**config.mk**
```make
export PLATFORM = asap7
export DESIGN_NAME = sort_stream_tx
export DESIGN_NICKNAME = d
export VERILOG_FILES = /design/src/rtl/sort_pkg.sv /design/src/rtl/sort_lfsr8.sv /design/src/rtl/sort_stream_tx.sv
export SDC_FILE = /design/constraint.sdc
export NUM_CORES = 1
export LEC_CHECK = 0
export ABC_AREA = 1
export BUFFER_PORTS_ARGS = -buffer_cell BUFx3_ASAP7_75t_R
export CAP_MARGIN = 10
export CORE_UTILIZATION = 60
export CORNER = BC
export CTS_CLUSTER_SIZE = 10
export DETAILED_ROUTE_END_ITERATION = 12
export PLACE_DENSITY = 0.85
export SLEW_MARGIN = 20
export SYNTH_ARGS = -nofsm -noshare
export SYNTH_HDL_FRONTEND = slang
export SYNTH_HIERARCHICAL = 1
export SYNTH_MINIMUM_KEEP_SIZE = 0
export SYNTH_SLANG_ARGS = --single-unit
```
**constraint.sdc**
```tcl
# times in ps, capacitances in fF
create_clock -name CLK -period 515 [get_ports CLK]
set_input_delay 51.5 -clock CLK [delete_from_list [all_inputs] [get_ports CLK]]
set_output_delay 51.5 -clock CLK [all_outputs]
set_load 5 [all_outputs]
```
**src/rtl/sort_pkg.sv**
```systemverilog
// sort_pkg -- shared definitions for the sorter stimulus transmitter.
//
// Contents:
//   DATA_W        : sample width of the sorter stream
//   LFSR_TAPS     : feedback mask of the right-shifting Galois LFSR
//   LFSR_ZERO_SUB : value loaded instead of an all-zero seed (lock-up state)
//   state_e       : transmitter FSM states
//   lfsr_seed()   : seed with zero substitution applied
//   lfsr_step()   : one Galois LFSR step
package sort_pkg;

    localparam int         DATA_W        = 8;
    localparam logic [7:0] LFSR_TAPS     = 8'hB8;
    localparam logic [7:0] LFSR_ZERO_SUB = 8'h01;

    typedef enum logic [2:0] {
        IDLE,
        SEND,
        WAIT,
        RECV,
        DONE
    } state_e;

    // An all-zero state would never leave zero, so it is replaced.
    function automatic logic [7:0] lfsr_seed(input logic [7:0] s);
        return (s == 8'h00) ? LFSR_ZERO_SUB : s;
    endfunction

    function automatic logic [7:0] lfsr_step(input logic [7:0] s);
        return (s >> 1) ^ (s[0] ? LFSR_TAPS : 8'h00);
    endfunction

endpackage

```
**src/rtl/sort_lfsr8.sv**
```systemverilog
// sort_lfsr8 -- 8-bit right-shifting Galois LFSR with synchronous load.
//
// Ports:
//   clk_i   : clock, rising edge
//   rst_ni  : asynchronous active-low reset (state -> LFSR_ZERO_SUB)
//   load_i  : load seed_i (zero seed substituted), has priority over en_i
//   seed_i  : seed value
//   en_i    : advance one step
//   state_o : current LFSR state
module sort_lfsr8
    import sort_pkg::*;
(
    input  logic       clk_i,
    input  logic       rst_ni,
    input  logic       load_i,
    input  logic [7:0] seed_i,
    input  logic       en_i,
    output logic [7:0] state_o
);

    logic [7:0] state_q;

    always_ff @(posedge clk_i or negedge rst_ni) begin
        if (!rst_ni) begin
            state_q <= LFSR_ZERO_SUB;
        end else if (load_i) begin
            state_q <= lfsr_seed(seed_i);
        end else if (en_i) begin
            state_q <= lfsr_step(state_q);
        end
    end

    assign state_o = state_q;

endmodule

```
**src/rtl/sort_stream_tx.sv**
```systemverilog
// sort_stream_tx -- stimulus transmitter and return-path collector for the
// 8-bit signed sorter. A start pulse sends FRAME_LEN LFSR bytes on tx_*,
// then the sorted stream is collected from rx_* and completion reported.
//
// Optional macro SORT_TX_CHECK_EN compiles in the return-path checker
// (order and sum); without it err_order/err_sum are tied low.
//
// Parameters: FRAME_LEN (2..255) values per frame,
//             TIMEOUT   (>=2) silent-cycle budget in WAIT/RECV.
// Ports:
//   CLK, RESET (async, active low)
//   start, seed           : frame request and LFSR seed
//   tx_data, tx_valid     : stream to the sorter input
//   rx_data, rx_valid     : stream from the sorter output
//   busy, done, timeout   : status (done is a one-cycle pulse)
//   err_order, err_sum    : checker results, sticky per frame
module sort_stream_tx
    import sort_pkg::*;
#(
    parameter int FRAME_LEN = 8,
    parameter int TIMEOUT   = 1024
) (
    input  logic                     CLK,
    input  logic                     RESET,
    input  logic                     start,
    input  logic [7:0]               seed,
    output logic signed [DATA_W-1:0] tx_data,
    output logic                     tx_valid,
    input  logic signed [DATA_W-1:0] rx_data,
    input  logic                     rx_valid,
    output logic                     busy,
    output logic                     done,
    output logic                     timeout,
    output logic                     err_order,
    output logic                     err_sum
);

    localparam int CNT_W = $clog2(FRAME_LEN + 1);
    localparam int TMR_W = $clog2(TIMEOUT);
    localparam logic [CNT_W-1:0] CNT_LAST = CNT_W'(FRAME_LEN - 1);
    localparam logic [TMR_W-1:0] TMR_LAST = TMR_W'(TIMEOUT - 1);

    state_e                    state_q;
    logic [CNT_W-1:0]          cnt_q;
    logic [TMR_W-1:0]          tmr_q;
    logic signed [DATA_W-1:0]  tx_data_q;
    logic                      tx_valid_q;
    logic                      busy_q;
    logic                      done_q;
    logic                      timeout_q;
    logic [7:0]                lfsr_state;
    logic                      start_ok;

    // A start coinciding with the done pulse belongs to the finished frame
    // and is dropped.
    assign start_ok = (state_q == IDLE) && start && !done_q;

    sort_lfsr8 u_lfsr (
        .clk_i   (CLK),
        .rst_ni  (RESET),
        .load_i  (start_ok),
        .seed_i  (seed),
        .en_i    (state_q == SEND),
        .state_o (lfsr_state)
    );

    always_ff @(posedge CLK or negedge RESET) begin
        if (!RESET) begin
            state_q    <= IDLE;
            cnt_q      <= '0;
            tmr_q      <= '0;
            tx_data_q  <= '0;
            tx_valid_q <= 1'b0;
            busy_q     <= 1'b0;
            done_q     <= 1'b0;
            timeout_q  <= 1'b0;
        end else begin
            done_q <= 1'b0;
            case (state_q)
                IDLE: begin
                    if (start_ok) begin
                        state_q    <= SEND;
                        tx_data_q  <= lfsr_seed(seed);
                        tx_valid_q <= 1'b1;
                        busy_q     <= 1'b1;
                        timeout_q  <= 1'b0;
                        cnt_q      <= '0;
                        tmr_q      <= '0;
                    end
                end
                SEND: begin
                    if (cnt_q == CNT_LAST) begin
                        state_q    <= WAIT;
                        tx_valid_q <= 1'b0;
                        tx_data_q  <= '0;
                        cnt_q      <= '0;
                        // Timer starts at 1 so that done lands right after
                        // TIMEOUT silent cycles (the DONE cycle is counted).
                        tmr_q      <= TMR_W'(1);
                    end else begin
                        cnt_q     <= cnt_q + CNT_W'(1);
                        tx_data_q <= lfsr_step(lfsr_state);
                    end
                end
                WAIT: begin
                    if (rx_valid) begin
                        state_q <= RECV;
                        cnt_q   <= CNT_W'(1);
                        tmr_q   <= TMR_W'(1);
                    end else if (tmr_q == TMR_LAST) begin
                        state_q   <= DONE;
                        timeout_q <= 1'b1;
                    end else begin
                        tmr_q <= tmr_q + TMR_W'(1);
                    end
                end
                RECV: begin
                    if (rx_valid) begin
                        tmr_q <= TMR_W'(1);
                        if (cnt_q == CNT_LAST) begin
                            state_q <= DONE;
                        end else begin
                            cnt_q <= cnt_q + CNT_W'(1);
                        end
                    end else if (tmr_q == TMR_LAST) begin
                        state_q   <= DONE;
                        timeout_q <= 1'b1;
                    end else begin
                        tmr_q <= tmr_q + TMR_W'(1);
                    end
                end
                DONE: begin
                    state_q <= IDLE;
                    done_q  <= 1'b1;
                    busy_q  <= 1'b0;
                end
                default: begin
                    state_q <= IDLE;
                end
            endcase
        end
    end

    assign tx_data  = tx_data_q;
    assign tx_valid = tx_valid_q;
    assign busy     = busy_q;
    assign done     = done_q;
    assign timeout  = timeout_q;

`ifdef SORT_TX_CHECK_EN
    localparam int ACC_W = DATA_W + $clog2(FRAME_LEN);

    logic signed [ACC_W-1:0]  acc_tx_q;
    logic signed [ACC_W-1:0]  acc_rx_q;
    logic signed [DATA_W-1:0] prev_q;
    logic                     err_order_q;
    logic                     err_sum_q;
    logic signed [ACC_W-1:0]  tx_ext;
    logic signed [ACC_W-1:0]  rx_ext;

    assign tx_ext = {{(ACC_W - DATA_W){tx_data_q[DATA_W-1]}}, tx_data_q};
    assign rx_ext = {{(ACC_W - DATA_W){rx_data[DATA_W-1]}}, rx_data};

    always_ff @(posedge CLK or negedge RESET) begin
        if (!RESET) begin
            acc_tx_q    <= '0;
            acc_rx_q    <= '0;
            prev_q      <= '0;
            err_order_q <= 1'b0;
            err_sum_q   <= 1'b0;
        end else begin
            if (start_ok) begin
                acc_tx_q    <= '0;
                acc_rx_q    <= '0;
                prev_q      <= '0;
                err_order_q <= 1'b0;
                err_sum_q   <= 1'b0;
            end
            // tx_data_q holds the beat being presented in every SEND cycle.
            if (state_q == SEND) begin
                acc_tx_q <= acc_tx_q + tx_ext;
            end
            if ((state_q == WAIT || state_q == RECV) && rx_valid) begin
                acc_rx_q <= acc_rx_q + rx_ext;
                prev_q   <= rx_data;
                if (state_q == RECV && rx_data < prev_q) begin
                    err_order_q <= 1'b1;
                end
            end
            if (state_q == DONE && (timeout_q || acc_tx_q != acc_rx_q)) begin
                err_sum_q <= 1'b1;
            end
        end
    end

    assign err_order = err_order_q;
    assign err_sum   = err_sum_q;
`else
    assign err_order = 1'b0;
    assign err_sum   = 1'b0;
`endif

endmodule

```
**asap7_excerpts/config.mk**
```make
# Excerpt of asap7/config.mk
# The design's config.mk overrides what is set with ?=.
export DONT_USE_CELLS          = *x1p*_ASAP7* *xp*_ASAP7*
export DONT_USE_CELLS          += SDF* ICG*
export PLACE_DENSITY ?= 0.60
export MIN_ROUTING_LAYER       ?= M2
export MIN_CLK_ROUTING_LAYER   ?= M4
export MAX_ROUTING_LAYER       ?= M7
```
**asap7_excerpts/tech.lef**
```lef
# Excerpt of asap7/lef/asap7_tech_1x_201209.lef
LAYER M1
  TYPE ROUTING ;
  DIRECTION VERTICAL ;
  PITCH 0.036 ;
  WIDTH 0.018 ;
END M1
LAYER M2
  TYPE ROUTING ;
  DIRECTION HORIZONTAL ;
  WIDTH 0.018 ;
  PITCH 0.045 0.036 ;
END M2
LAYER M3
  TYPE ROUTING ;
  DIRECTION VERTICAL ;
  PITCH 0.036 ;
  WIDTH 0.018 ;
END M3
LAYER M4
  TYPE ROUTING ;
  DIRECTION HORIZONTAL ;
  PITCH 0.048 ;
  WIDTH 0.024 ;
END M4
LAYER M5
  TYPE ROUTING ;
  DIRECTION VERTICAL ;
  PITCH 0.048 ;
  WIDTH 0.024 ;
END M5
LAYER M6
  TYPE ROUTING ;
  DIRECTION HORIZONTAL ;
  PITCH 0.064 ;
  WIDTH 0.032 ;
END M6
LAYER M7
  TYPE ROUTING ;
  DIRECTION VERTICAL ;
  PITCH 0.064 ;
  WIDTH 0.032 ;
  TYPE ROUTING ;
  DIRECTION VERTICAL ;
END M7
# Excerpt of asap7/lef/asap7sc7p5t_28_R_1x_220121a.lef
SITE asap7sc7p5t
  CLASS CORE ;
  SIZE 0.054 BY 0.270 ;
END asap7sc7p5t
```
**asap7_excerpts/setRC.tcl**
```tcl
# Excerpt of asap7/setRC.tcl
# Resistance in kohm and capacitance in fF, per um of wire. Final timing uses extracted values instead.
set_layer_rc -layer M2 -resistance 4.62311E-02 -capacitance 1.84542E-01
set_layer_rc -layer M3 -resistance 3.63251E-02 -capacitance 1.53955E-01
set_layer_rc -layer M4 -resistance 2.03083E-02 -capacitance 1.89434E-01
set_layer_rc -layer M5 -resistance 1.93005E-02 -capacitance 1.71593E-01
set_layer_rc -layer M6 -resistance 1.18619E-02 -capacitance 1.76146E-01
set_layer_rc -layer M7 -resistance 1.25311E-02 -capacitance 1.47030E-01
set_wire_rc -signal -resistance 3.23151E-02 -capacitance 1.73323E-01
set_wire_rc -clock -resistance 5.13971E-02 -capacitance 1.44549E-01
```
**asap7_excerpts/cells.lib**
```liberty
/* Excerpt of the cell library that the flow read, with its values unchanged. Cells: for some kinds
   of gate, the type with the most total area after synthesis of the first run. It also covers part
   of the worst setup path after synthesis of the first run. Some of that path's arcs have their
   delay table, in full. Further tables are examples, with their first few index points only. Units
   and nominal conditions, the same in each file, are given once. Everything else is left out. */
/* asap7/lib/NLDM/asap7sc7p5t_INVBUF_RVT_FF_nldm_220122.lib.gz */
library (asap7sc7p5t_INVBUF_RVT_FF_nldm_211120) {
  delay_model : table_lookup;
  capacitive_load_unit (1,ff);
  leakage_power_unit : "1pW";
  time_unit : "1ps";
  voltage_unit : "1V";
  nom_temperature : 0;
  nom_voltage : 0.77;
  operating_conditions (PVT_0P77V_0C) {
    process : 1;
    temperature : 0;
    voltage : 0.77;
  }
  lu_table_template (delay_template_7x7_x1) {
    variable_1 : input_net_transition;
    variable_2 : total_output_net_capacitance;
  }
  cell (BUFx4f_ASAP7_75t_R) {
    area : 0.11664;
    pin (Y) {
      direction : output;
      function : "A";
      timing () {
        related_pin : "A";
        timing_sense : positive_unate;
        timing_type : combinational;
        cell_fall (delay_template_7x7_x1) {
          index_1 ("5, 10, 20, 40, 80, 160, 320");
          index_2 ("2.88, 5.76, 11.52, 23.04, 46.08, 92.16, 184.32");
          values ( \
            "12.8191, 15.0062, 18.7808, 25.7411, 39.3084, 66.2967, 120.204", \
            "14.5053, 16.6978, 20.4654, 27.4395, 41.0018, 67.9863, 121.897", \
            "17.5658, 19.7144, 23.497, 30.4303, 44.0261, 70.997, 124.906", \
            "22.1217, 24.4244, 28.3201, 35.3996, 48.9658, 75.9369, 129.852", \
            "28.497, 30.9928, 35.071, 42.2038, 55.8164, 82.6524, 136.587", \
            "37.385, 40.1285, 44.4614, 51.7337, 65.3104, 92.2917, 146.166", \
            "50.1911, 53.2921, 58.1079, 65.806, 79.5884, 106.472, 160.174" \
          );
        }
      }
    }
    pin (A) {
      direction : input;
      capacitance : 1.08995;
    }
  }
  cell (INVx1_ASAP7_75t_R) {
    area : 0.04374;
    leakage_power () {
      value : 32.6162;
    }
    pin (Y) {
      direction : output;
      function : "!A";
    }
    pin (A) {
      direction : input;
      capacitance : 0.683716;
    }
  }
}
/* asap7/lib/NLDM/asap7sc7p5t_OA_RVT_FF_nldm_211120.lib.gz */
library (asap7sc7p5t_OA_RVT_FF_nldm_211120) {
  power_lut_template (power_template_7x7_x1) {
    variable_1 : input_transition_time;
    variable_2 : total_output_net_capacitance;
  }
  cell (OAI21x1_ASAP7_75t_R) {
    area : 0.11664;
    leakage_power () {
      value : 91.5746;
    }
    pin (Y) {
      direction : output;
      function : "(!A1 * !A2) + (!B)";
      internal_power () {
        related_pin : "B";
        when : "(!A1 * A2)";
        rise_power (power_template_7x7_x1) {
          index_1 ("5, 10");
          index_2 ("0.72, 1.44");
          values ( \
            "0.448331, 0.457", \
            "0.437945, 0.443176" \
          );
        }
      }
    }
    pin (A1) {
      direction : input;
      capacitance : 1.23921;
    }
    pin (A2) {
      direction : input;
      capacitance : 1.07892;
    }
    pin (B) {
      direction : input;
      capacitance : 1.37889;
    }
  }
}
/* asap7/lib/NLDM/asap7sc7p5t_SIMPLE_RVT_FF_nldm_211120.lib.gz */
library (asap7sc7p5t_SIMPLE_RVT_FF_nldm_250407) {
  lu_table_template (delay_template_7x7) {
    variable_1 : input_net_transition;
    variable_2 : total_output_net_capacitance;
  }
  cell (NOR2x1_ASAP7_75t_R) {
    area : 0.08748;
    cell_leakage_power : 45.8729;
    leakage_power () {
      value : 45.8729;
    }
    pin (Y) {
      direction : output;
      function : "(!A * !B)";
      timing () {
        related_pin : "B";
        timing_sense : negative_unate;
        timing_type : combinational;
        cell_rise (delay_template_7x7) {
          index_1 ("5, 10, 20, 40, 80, 160, 320");
          index_2 ("0.72, 1.44, 2.88, 5.76, 11.52, 23.04, 46.08");
          values ( \
            "5.97304, 7.93538, 11.7201, 19.1487, 33.8854, 63.3077, 122.093", \
            "7.35075, 9.4301, 13.2457, 20.7021, 35.4657, 64.9064, 123.721", \
            "9.11875, 11.9025, 16.3684, 23.8618, 38.6546, 68.128, 126.977", \
            "11.4874, 15.1058, 20.9371, 30.0901, 45.1159, 74.5354, 133.43", \
            "14.5919, 19.3293, 27.0275, 39.0425, 57.5385, 87.6138, 146.398", \
            "18.7822, 24.9336, 34.8863, 50.7146, 75.1764, 112.421, 172.605", \
            "24.3169, 32.3296, 45.2711, 65.9873, 98.0907, 147.468, 222.148" \
          );
        }
      }
    }
    pin (A) {
      direction : input;
      capacitance : 1.08944;
    }
    pin (B) {
      direction : input;
      capacitance : 1.10419;
    }
  }
}
/* asap7/lib/NLDM/asap7sc7p5t_SEQ_RVT_FF_nldm_220123.lib */
library (asap7sc7p5t_SEQ_RVT_FF_nldm_220123) {
  power_lut_template (passive_power_template_7x1) {
    variable_1 : input_transition_time;
  }
  cell (DFFASRHQNx1_ASAP7_75t_R) {
    area : 0.37908;
    leakage_power () {
      value : 190.671;
    }
    pin (QN) {
      direction : output;
      function : "IQN";
    }
    pin (CLK) {
      direction : input;
      capacitance : 0.503152;
      internal_power () {
        when : "(!D * !RESETN * !SETN * !QN)";
        rise_power (passive_power_template_7x1) {
          index_1 ("5, 10");
          values ( \
            "0.3345, 0.32966" \
          );
        }
      }
    }
    pin (D) {
      direction : input;
      capacitance : 0.623429;
    }
    pin (RESETN) {
      direction : input;
      capacitance : 0.802909;
    }
    pin (SETN) {
      direction : input;
      capacitance : 1.16446;
    }
    ff (IQN,IQNN) {
      clear : "!SETN";
      clocked_on : "CLK";
      next_state : "!D";
      preset : "!RESETN";
    }
  }
}
```
# The excerpt's cells in the synthesized netlist of the first run
# synth_cell_usage
cell_type	n	area_um2
DFFASRHQNx1	37	14.026
OAI21x1	37	4.316
NOR2x1	23	2.012
INVx1	42	1.837
BUFx4f	3	0.350
types not in the excerpt (26)	136	15.149
all cells	278	37.689

# Worst setup path after synthesis of the first run, arc by arc
# OpenSTA, ideal clock, no wires.
# synth_launch
path_kind	reg-to-reg
launch_clock_arrival_ps	0.0
# synth_arcs
cell_type	pins	edge_in_out	input_transition_ps	load_fF	arc_delay_ps
DFFASRHQNx1	CLK->QN	rise->fall	0.0	7.93	60.7
NAND2x2	A->Y	fall->rise	50.4	3.45	22.5
NOR2x2	B->Y	rise->fall	25.0	2.47	11.5
BUFx4f	A->Y	fall->fall	12.7	10.57	20.7
NOR2x1	B->Y	fall->rise	16.5	7.90	28.2
AO21x1	A2->Y	rise->rise	49.4	0.63	19.2
AO21x2	B->Y	rise->rise	8.2	0.62	11.6
# synth_path_end
arrival_time_ps	174.4
required_time_ps	500.3
slack_ps	325.9

==> summary.md, run 1 <==
| Metric | Value |
|---|---|
| Crit Path Category | flip-flop to flip-flop |
| IO Port Bufs | 23 |
| Hold WS | between 15 and 20 ps |
| Final hold violations | 0 |
| Cell area after synthesis | approximately 38 um^2 |
| Synth warnings | 33 |
| Largest family of logic cells by synthesized area | simple AND/OR/NAND/NOR gates |
| Pwr Total | approximately 0.67 mW |
| Gpl congestion | about 0.53 |
| Clock transition at path regs | about 24 ps |
| CP bufs+invs | 0 |
| Final setup vio count | 0 |
| Worst Max-Slew Pin Slew | roughly 98 ps |
| Most used DFF post-synth | DFFASRHQNx1 |
| Maximum vdd drop | approximately 3500 uV |
| Leading area contributor after synthesis | DFFASRHQNx1 |
| Simple-gate share of the synthesized area | between 20 and 30% |
| Worst-Skew Late Latency | about 38 ps |
| Dpl cell area | between 40 and 50 um^2 |
| Post-synthesis cell type count | 31 |
| RSZ-0062 raised after global routing | false |
| DR iter-0 viols | 26 |
| Dpl hpwl | 464.8 um |
| Final Max Slew Viols | 0 |
| Clk sinks | 37 |
| DRT antenna net count | 0 |
| Register area share after synthesis | 37.21% |
| Ant diodes | 0 |
| Compound-cell area share of the yosys netlist | 24.10% |
| Post-CTS Hold Buffers | 0 |
| Non-Filler Instances | just under 400 |
| Adder-cell share of the synthesized area | 0% |
| CTS Buf Count | 5 |
| P per Cell Area | between 15000 and 20000 mW/mm^2 |
| Final period util | between 40% and 50% |
| Worst-path maximum fanout | 13 |
| Largest net degree at the start of global routing | 38 |
| # IOs | 34 |
| Async S/R FF share, synth | 100.0% |
| Share of the synthesized area in the top cell type | a little under two fifths |
| Slowest stage delay, CP | between 70 and 80 ps |
| DIE HEIGHT | 9.925 um |
| Post-Syn Instances | 278 |
| CP Launch Type | flip-flop |
| Seq cells post-synth | 37 |
| Via-to-Cell Ratio | just over 6 |
| CTS max path bufs | 2 |
| Min Tclk post-route | between 200 and 250 ps |
| Post-Route Setup TNS | 0 ps |
| GR Overflow Total | 0 |
| Core Rows | 29 |
| Most common cell on crit path | OAI21x1 |
| Postcts setup bufs | 0 |
| CTS resizes | 0 |
| Layout area overhead | 12.81% |
| Crit end category | flip-flop |
| Die W | roughly 9.9 um |
| Fmax achieved | 4064 MHz |
| Max Cap Viol | 0 |
| Final Skew | slightly above 4 ps |
| Root buf cell | BUFx2 |
| Syn_area_per_cell | approximately 0.14 um^2 |
| Tightest Hold Check Type | primary input to async pin |
| Post-synthesis xor/xnor area fraction | between 4 and 5% |
| Vias after detailed routing | between 2000 and 2500 |
| Status | complete, no violations |
| Final non-filler cell area | about 43 um^2 |
| Routed WL | 593 um |
| Top cells by area, synth | DFFASRHQNx1 37%, OAI21x1 11%, NOR2x1 5.3% |
| First-pass iteration count of the detailed router | 3 |
| Die area | between 90 and 100 um^2 |
| Final net count | between 300 and 400 |
| DRC viols | 0 |
| Core ar. | approximately 60 um^2 |
| Leak | 21.01 nW |
| H-tree Lvls | 2 |
| GRT Total Usage | 8.044% |
| Relative slew slack | 69.47% |
| Wire per inst | 1.509 um |
| Starting density of the core | slightly above 60% |
| Critical path arrival | between 200 and 300 ps |
| Layout cell share with drive strength beyond 1 | 29.55% |
| CTS tree | built |
| Placed cells | 387 |
| Required time of the critical path | between 500 and 600 ps |
| Critical path, cell by cell | NAND2x2 > NOR2x2 > OAI21x1 > NAND3x1 > OAI21x1 > OAI21x1 |
| Global-route wire length before repair | approximately 1000 um |
| Vias in the first global route | around 2300 |
| Crit path max-delay cell type | DFFASRHQNx1 |
| Crit path max-delay family | simple AND/OR/NAND/NOR gates |
-- registers in the layout, summed over array words and instances, names as in the netlist --
signal and cells:
tmr_q 10, tx_data 8, u_lfsr/state_o 8, cnt_q 4, state_q 3, busy 1, done 1, timeout 1
tx_valid 1
-- final timing paths --
check | cells after the start | start | slack [ps] | end
worst max-delay path | 6 | state_q[2] | 269 | tmr_q[2]
worst min-delay path | 1 | RESET | 19 | tmr_q[7]
worst max register to register | 6 | state_q[2] | 269 | tmr_q[2]
worst min register to register | 1 | u_lfsr/state_o[7] | 38 | u_lfsr/state_o[6]
max in group asynchronous | 1 | RESET | 448 | u_lfsr/state_o[0]
min in group CLK | 3 | seed[0] | 25 | u_lfsr/state_o[0]
-- area by class of cell --
| cell class | instances | area (um^2) |
|---|---|---|
| multi-input combinational | 183 | 20.32 |
| fill | 328 | 19.22 |
| sequential | 37 | 14.03 |
| inverter | 47 | 2.158 |
| timing repair buffer | 23 | 2.012 |
| tie | 39 | 1.706 |
| tap | 58 | 1.691 |
| clock buffer | 6 | 0.5978 |
-- layout by cell type, fill, tap and decap left out --
cell / n
AND2x2: 9
AND3x1: 10
AO21x1: 8
AO21x2: 3
AOI21x1: 11
AOI22x1: 5
BUFx12: 1
BUFx2: 5
BUFx3: 23
DFFASRHQNx1: 37
INVx1: 42
INVx2: 3
INVx3: 2
NAND2x1: 17
NAND2x2: 8
NAND3x1: 3
NAND3x2: 1
NOR2x1: 23
NOR2x2: 9
NOR3x1: 1
OA211x2: 1
OA21x2: 16
OAI21x1: 37
OR2x2: 7
OR3x1: 1
OR4x1: 2
TIEHIx1: 37
TIELOx1: 2
XNOR2x2: 3
XOR2x2: 8
-- per-layer routing --
metal  wire length, um  vias to the layer above  GRT usage, %
M1                   -                      956             -
M2                 227                     1326         17.67
M3                 301                      108         16.44
M4                  42                       21         2.316
M5                  21                        0         2.804
M6                   0                        0             0
M7                   0                        -             0
-- cells in the mapped netlist, types with 5 or more instances --
library cell,instances
INVx1,42
DFFASRHQNx1,37
OAI21x1,37
NOR2x1,23
NAND2x1,17
OA21x2,16
AOI21x1,11
AND3x1,10
AND2x2,9
NOR2x2,9
AO21x1,8
NAND2x2,8
XOR2x2,8
OR2x2,7
AOI22x1,5
-- worst reg2reg max path, stage delays in order, from the launching register on --
cell and delay, ps:
DFFASRHQNx1 79, NAND2x2 18, NOR2x2 28, OAI21x1 31
NAND3x1 52, OAI21x1 19, OAI21x1 8
-- power breakdown --
part	leakage [nW]	internal (mW)	total (mW)	switching (mW)
sequential	4.07	0.149	0.183	0.0336
clock	0.446	0.0262	0.0594	0.0331
combinational	16.5	0.182	0.429	0.247
total	21.0	0.357	0.671	0.314
-- stage by stage --
| step | util [%] | setup WS [ps] |
|---|---|---|
| after floorplan | - | 325.9 |
| after global placement | 67.90 | 273.8 |
| after detailed placement | 67.90 | 271.3 |
| after CTS | 68.87 | 269.4 |
| after global routing | 68.87 | 259.9 |
| final | 68.87 | 268.9 |
-- kinds of logic after synthesis --
family / Yosys count
and+or+nand+nor: 91
xor gates and xnor gates: 11
AOI/OAI and AO/OA: 81
DFF: 37
other: 3
buffers and inverters: 55
(Power assumes the default switching activity.)
==> run 2, diff against run 1 <==
ABC_AREA = 0   (was 1)
CORE_UTILIZATION = 52   (was 60)
PLACE_DENSITY = 0.79   (was 0.85)
clock period = 224 ps   (was 515 ps; I/O delays follow)
==> summary.md, run 2 <==
| Metric | Value |
|---|---|
| Final core occ | 63.08% (-5.8 points) |
| Most used DFF post-synth | DFFASRHQNx1 |
| Core ar. | 62.15 um^2 (+0.68%) |
| CTS Buf Count | 5 (unchanged) |
| Multi-input gate area | 15.79 um^2 (-22%) |
| Crit path max-delay cell type | DFFASRHQNx1 |
| Cell count along the critical path | 5 (-1) |
| Max Cap Viol | 0 (unchanged) |
| Length of routed M3 wiring | 281 um (-6.6%) |
| P per Cell Area | 35250 mW/mm^2 (+120%) |
| CP bufs+invs | 0 (unchanged) |
| CTS max path bufs | 2 (unchanged) |
| Top cells by area, synth | DFFASRHQNx1 42%, INVx1 5.1%, NAND2x1 4.8% |
| Status | finished with violations |
| Post-Route Setup TNS | 0 ps (unchanged) |
| Root buf cell | BUFx2 |
| Async S/R FF share, synth | 100.0% (unchanged) |
| Routed WL | 585 um (-1.3%) |
| Global-route wire length before repair | 985 um (-4.1%) |
| Worst-path maximum fanout | 10 (-3) |
| Largest net degree at the start of global routing | 38 (unchanged) |
| DIE HEIGHT | 9.981 um (+0.56%) |
| Starting density of the core | 53.30% (-7.8 points) |
| Leading area contributor after synthesis | DFFASRHQNx1 |
| Gpl congestion | 0.5331 (+1.1%) |
| GRT Total Usage | 7.706% (-0.34 points) |
| Number of flip-flops in the largest register | 10 (unchanged) |
| RSZ-0062 raised after global routing | false |
| Post-Syn Instances | 242 (-13%) |
| Postcts setup bufs | 0 (unchanged) |
| Critical path, cell by cell | OR5x1 > NOR3x1 > AO211x2 > AO21x1 > AO32x1 |
| Dpl hpwl | 427.5 um (-8.0%) |
| Fmax achieved | 4928 MHz (+21%) |
| CP Launch Type | flip-flop |
| Final period util | 90.60% (+43 points) |
| Slowest stage delay, CP | 55 ps (-24 ps) |
| Register area share after synthesis | 42.34% (+5.1 points) |
| Relative slew slack | 69.88% (+0.41 points) |
| Die area | 99.62 um^2 (+1.1%) |
| Commonest non-fill, non-tap cell in the layout | INVx1 |
| Final Skew | 4.000 ps (-0.1027 ps) |
| Cell area after synthesis | 33.13 um^2 (-12%) |
| Final net count | 333 (-6.5%) |
| IO Port Bufs | 23 (unchanged) |
| Final setup vio count | 0 (unchanged) |
| Count leader, synth | INVx1 |
| # IOs | 34 (unchanged) |
| Synth warnings | 33 (unchanged) |
| Layout area overhead | 18.35% |
| Via-to-Cell Ratio | 6.488 (+5.8%) |
| Post-synthesis cell type count | 37 (+19%) |
| Hold WS | -0.06440 ps (-18.57 ps) |
| Worst-Skew Late Latency | 39 ps (about the same) |
| CTS resizes | 0 (unchanged) |
| Wire per inst | 1.577 um (+4.5%) |
| CTS tree | built |
| Maximum vdd drop | 6975 uV (+100%) |
| M2 wire length | 226 um (-0.44%) |
| # fillers | 336 (+2.4%) |
| Final Max Slew Viols | 0 (unchanged) |
| Worst Max-Slew Pin Slew | 96.37 ps (-1.317 ps) |
| Final hold violations | 1 (+1) |
| Die W | 9.981 um (+0.56%) |
| Failing checks | hold timing |
| Crit path max-delay family | compound AO/OA/AOI/OAI gates |
| First-pass iteration count of the detailed router | 4 (+1) |
| GR Overflow Total | 0 (unchanged) |
| Sequential cell area | 14.03 um^2 (unchanged) |
| M4 Routed Length | 55 um (+31%) |
| Core Rows | 29 (unchanged) |
| Layout cell share with drive strength beyond 1 | 32.91% (+3.4 points) |
| Clock transition at path regs | 24 ps (about the same) |
| Leak | 19.18 nW (-8.7%) |
| Reg2reg path depth | 5 (-1) |
| DR iter-0 viols | 56 (+120%) |
| Vias after detailed routing | 2407 (-0.17%) |
| Tightest Hold Check Type | primary input to async pin |
| Vias in the first global route | 2188 (-5.8%) |
| DRC viols | 0 (unchanged) |
| Commonest non-fill, non-tap cells in the layout | 39 x INVx1, 37 x DFFASRHQNx1, 37 x TIEHIx1 |
| Clk sinks | 37 (unchanged) |
| Min Tclk post-route | 202.9 ps (-43.15 ps) |
| Syn_area_per_cell | 0.1369 um^2 (+0.97%) |
| DRT antenna net count | 0 (unchanged) |
| Share of the synthesized area in the top cell type | 42.34% (+5.1 points) |
| Synth cell count leaders | 39 x INVx1, 37 x DFFASRHQNx1, 18 x NAND2x1 |
| Seq cells post-synth | 37 (unchanged) |
| Register name with the most flops | tmr_q |
| Required time of the critical path | 251 ps (-289 ps) |
| Ant diodes | 0 (unchanged) |
| Crit Path Category | flip-flop to flip-flop |
| H-tree Lvls | 2 (unchanged) |
| Crit end category | flip-flop |
| Critical path arrival | 230 ps (-41 ps) |
run 2: cell types whose count changed after synthesis, moves of 6 or more:
cell / before / now
AO21x1: 8 / 14
OR3x1: 1 / 11
NAND2x2: 8 / 0
AO22x1: 0 / 9
AO32x1: 0 / 6
OA211x2: 1 / 8
OAI21x1: 37 / 11
OA21x2: 16 / 10
NOR2x1: 23 / 9
AND3x1: 10 / 1
NOR2x2: 9 / 0
run 2: cell families after synthesis:
logic type	Yosys count	share of synthesized area, %
compound gates	74	25.53
simple gates	69	19.23
flops	37	42.34
xor+xnor	6	2.905
buf+inv	53	9.595
other cells	3	0.3961
run 2: cell type report:
| cell class | instances | share of cell area (%) |
|---|---|---|
| flip-flops and latches | 37 | 35.78 |
| clock buffers | 7 | 1.562 |
| well taps | 58 | 4.314 |
| inverters | 40 | 4.723 |
| tie cells | 39 | 4.351 |
| multi-input cells | 149 | 40.28 |
| repair buffers | 41 | 9.000 |
run 2: worst paths after layout:
check / from / to / slack (ps)
max in group asynchronous: RESET / u_lfsr/state_o[0] / 178
max reg2reg: tmr_q[1] / tmr_q[9] / 21
max: tmr_q[1] / tmr_q[9] / 21
min in group CLK: seed[0] / u_lfsr/state_o[0] / 6
min: RESET / cnt_q[2] / -0.06
min reg2reg: cnt_q[3] / cnt_q[3] / 38
run 2: repair_timing:
action                     CTS  global route
hold endpoints to repair    43             0
hold buffers                 8             0
setup endpoints to repair    0             0
run 2: per-layer routing:
metal / part of all wire (%) / track usage [%] / vias up
M7: 0 / 0 / -
M6: 0 / 0 / 0
M5: 3.6 / 2.871 / 0
M4: 9.4 / 2.588 / 19
M3: 48 / 14.12 / 124
M2: 39 / 18.37 / 1350
M1: - / - / 914
run 2: through the flow:
stage	setup slack (ps)	std cells	power, mW	instance area [um^2]
after floorplan	25.35	278	1.137	34.70
after global placement	27.81	356	1.239	38.01
after detailed placement	24.38	356	1.248	38.01
after CTS	22.75	371	1.383	39.21
after global routing	15.11	371	1.432	39.21
final	21.06	371	1.382	39.21
run 2: where the power goes:
group	internal, mW	total, mW	switching [mW]
Sequential	0.333	0.389	0.0557
Clock	0.0558	0.134	0.0786
Combinational	0.417	0.859	0.442
Total	0.806	1.38	0.576
run 2: worst register-to-register path, delay by kind of cell, from the launching register on:
family,cells,stage delay (ps)
AO/OA/AOI/OAI,3,72
flip-flops,1,55
AND/OR/NAND/NOR,2,65
==> run 3, diff against run 2 <==
PLACE_DENSITY = 0.8   (was 0.79)
REMOVE_ABC_BUFFERS = 1   (was default)
SYNTH_HIERARCHICAL = default   (was 1)
SYNTH_MINIMUM_KEEP_SIZE = default   (was 0)
==> summary.md, run 3 <==
| Metric | Value |
|---|---|
| CTS max path bufs | 2 (unchanged) |
| Required time of the critical path | 249 ps (-2 ps) |
| Register name with the most flops | tmr_q |
| Top cells by area, synth | DFFASRHQNx1 45%, AO21x1 5.0%, INVx1 4.2% |
| Relative slew slack | 72.84% (+3.0 points) |
| Commonest non-fill, non-tap cells in the layout | 37 x DFFASRHQNx1, 37 x TIEHIx1, 34 x BUFx3 |
| Most used DFF post-synth | DFFASRHQNx1 |
| Final period util | 92.85% (+2.2 points) |
| CTS Buf Count | 5 (unchanged) |
| GR Overflow Total | 0 (unchanged) |
| Synth warnings | 1 (-97%) |
| Ant diodes | 0 (unchanged) |
| Worst-Skew Late Latency | 39 ps (about the same) |
| Dpl hpwl | 401 um (-6.2%) |
| Pre-CTS setup slack | 21.10 ps (-3.285 ps) |
| M4 Routed Length | 44 um (-20%) |
| Min Tclk post-route | 208.0 ps (+5.039 ps) |
| Wire per inst | 1.536 um (-2.6%) |
| Count leader, synth | DFFASRHQNx1 |
| Postcts setup bufs | 0 (unchanged) |
| DIE HEIGHT | 9.769 um (-2.1%) |
| Routed WL | 533 um (-8.9%) |
| Crit end category | flip-flop |
| Final Skew | 3.702 ps (-0.2978 ps) |
| Final net count | 310 (-6.9%) |
| Number of flip-flops in the largest register | 10 (unchanged) |
| Critical path arrival | 233 ps (+3 ps) |
| Core ar. | 58.38 um^2 (-6.1%) |
| Cell area after synthesis | 31.39 um^2 (-5.2%) |
| DRC viols | 0 (unchanged) |
| Starting density of the core | 53.77% (+0.48 points) |
| Worst Max-Slew Pin Slew | 86.92 ps (-9.457 ps) |
| Largest family of logic cells by synthesized area | compound AO/OA/AOI/OAI gates |
| Final setup vio count | 0 (unchanged) |
| Layout area overhead | 19.88% |
| Post-route worst setup slack | 16.02 ps (-5.039 ps) |
| P per Cell Area | 37760 mW/mm^2 (+7.1%) |
| CTS tree | built |
| Root buf cell | BUFx2 |
| Hold WS | 1.031 ps (+1.096 ps) |
| Layout cell share with drive strength beyond 1 | 31.27% (-1.6 points) |
| CP Launch Type | flip-flop |
| Clock transition at path regs | 25 ps (about the same) |
| Post-synthesis xor/xnor area fraction | 1.533% (-1.4 points) |
| Final hold violations | 0 (-1) |
| IO Port Bufs | 23 (unchanged) |
| Synth cell count leaders | 37 x DFFASRHQNx1, 30 x INVx1, 18 x AO21x1 |
| Via-to-Cell Ratio | 6.297 (-2.9%) |
| Maximum vdd drop | 8283 uV (+19%) |
| Vias after detailed routing | 2185 (-9.2%) |
| Worst-path maximum fanout | 9 (-1) |
| Simple-gate share of the synthesized area | 19.93% (+0.69 points) |
| Leak | 17.57 nW (-8.4%) |
| M2 wire length | 202 um (-11%) |
| Vias in the first global route | 2067 (-5.5%) |
| Clk sinks | 37 (unchanged) |
| Async S/R FF share, synth | 100.0% (unchanged) |
| Leading area contributor after synthesis | DFFASRHQNx1 |
| Compound-cell area share of the yosys netlist | 25.78% (+0.25 points) |
| DR iter-0 viols | 35 (-38%) |
| Adder-cell share of the synthesized area | 0% (unchanged) |
| # IOs | 34 (unchanged) |
| Gpl congestion | 0.5559 (+4.3%) |
| Post-CTS Hold Buffers | 5 (-3) |
| Max Cap Viol | 0 (unchanged) |
| Global-route wire length before repair | 906 um (-8.0%) |
| Tightest Hold Check Type | primary input to async pin |
| Post-Syn Instances | 218 (-9.9%) |
| RSZ-0062 raised after global routing | false |
| Multi-input gate area | 14.83 um^2 (-6.1%) |
| Register area share after synthesis | 44.68% (+2.3 points) |
| Placed cells | 334 (-6.2%) |
| H-tree Lvls | 2 (unchanged) |
| DRT antenna net count | 0 (unchanged) |
| Seq cells post-synth | 37 (unchanged) |
| Die area | 95.43 um^2 (-4.2%) |
| Die W | 9.769 um (-2.1%) |
| Crit Path Category | flip-flop to flip-flop |
| Share of the synthesized area in the top cell type | 44.68% (+2.3 points) |
| Syn_area_per_cell | 0.1440 um^2 (+5.2%) |
| Length of routed M3 wiring | 263 um (-6.4%) |
| GRT Total Usage | 7.248% (-0.46 points) |
| Status | complete, no violations |
| # fillers | 316 (-6.0%) |
| CTS resizes | 0 (unchanged) |
| Largest net degree at the start of global routing | 38 (unchanged) |
| Core Rows | 28 (-3.4%) |
| First-pass iteration count of the detailed router | 3 (-1) |
| Final Max Slew Viols | 0 (unchanged) |
| Non-Filler Instances | 347 (-6.5%) |
| Sequential cell area | 14.03 um^2 (unchanged) |
| Post-synthesis cell type count | 37 (unchanged) |
| Fmax achieved | 4808 MHz (-2.4%) |
-- run 3: critical path, cell delays in order, from the launching register on --
cell and delay (ps):
DFFASRHQNx1 73, AND2x2 32, AO21x1 21, AO211x2 26, OR4x1 30, AOI22x1 11
-- run 3: layout make-up --
cell class | count | share of cell area, %
inverters | 31 | 3.758
clock buffers | 7 | 1.627
flip-flops and latches | 37 | 37.27
tie cells | 39 | 4.533
well taps | 56 | 4.339
clock inverters | 1 | 0.1937
multi-input cells | 137 | 39.40
repair buffers | 39 | 8.873
-- run 3: final timing paths --
check | depth (start not counted) | slack (ps) | endpoint | start
worst max-delay path | 5 | 16 | tmr_q[9] | state_q[0]
worst min-delay path | 2 | 1 | cnt_q[2] | RESET
worst max register to register | 5 | 16 | tmr_q[9] | state_q[0]
worst min register to register | 1 | 38 | cnt_q[3] | cnt_q[3]
max in group asynchronous | 2 | 176 | u_lfsr.state_o[0] | RESET
min in group CLK | 4 | 6 | u_lfsr.state_o[3] | seed[3]
-- run 3: cell families after synthesis --
logic type	count (synthesis)
XOR/XNOR	3
other	2
AO/OA/AOI/OAI	68
flip-flops	37
AND/OR/NAND/NOR	66
buffers and inverters	42
-- run 3: where the power goes --
group / switching, mW / internal, mW / total, mW
Clock: 0.0805 / 0.0582 / 0.139
Combinational: 0.450 / 0.403 / 0.852
Sequential: 0.0798 / 0.350 / 0.430
-- run 3: layer usage --
layer / track usage, % / vias to the layer above / share of wire (%)
M1: - / 861 / -
M2: 16.14 / 1198 / 38
M3: 13.92 / 103 / 49
M4: 2.723 / 23 / 8.3
M5: 2.882 / 0 / 4.1
M6: 0 / 0 / 0
M7: 0 / - / 0
-- run 3: through the flow --
stage | area [um^2] | util (%) | power [mW] | TNS [ps]
after global placement | 36.58 | 62.66 | 1.279 | 0
after global routing | 37.63 | 64.46 | 1.476 | 0
after CTS | 37.63 | 64.46 | 1.425 | 0
after floorplan | 31.97 | - | 1.104 | -1.399
after detailed placement | 36.58 | 62.66 | 1.286 | 0
final | 37.63 | 64.46 | 1.421 | 0
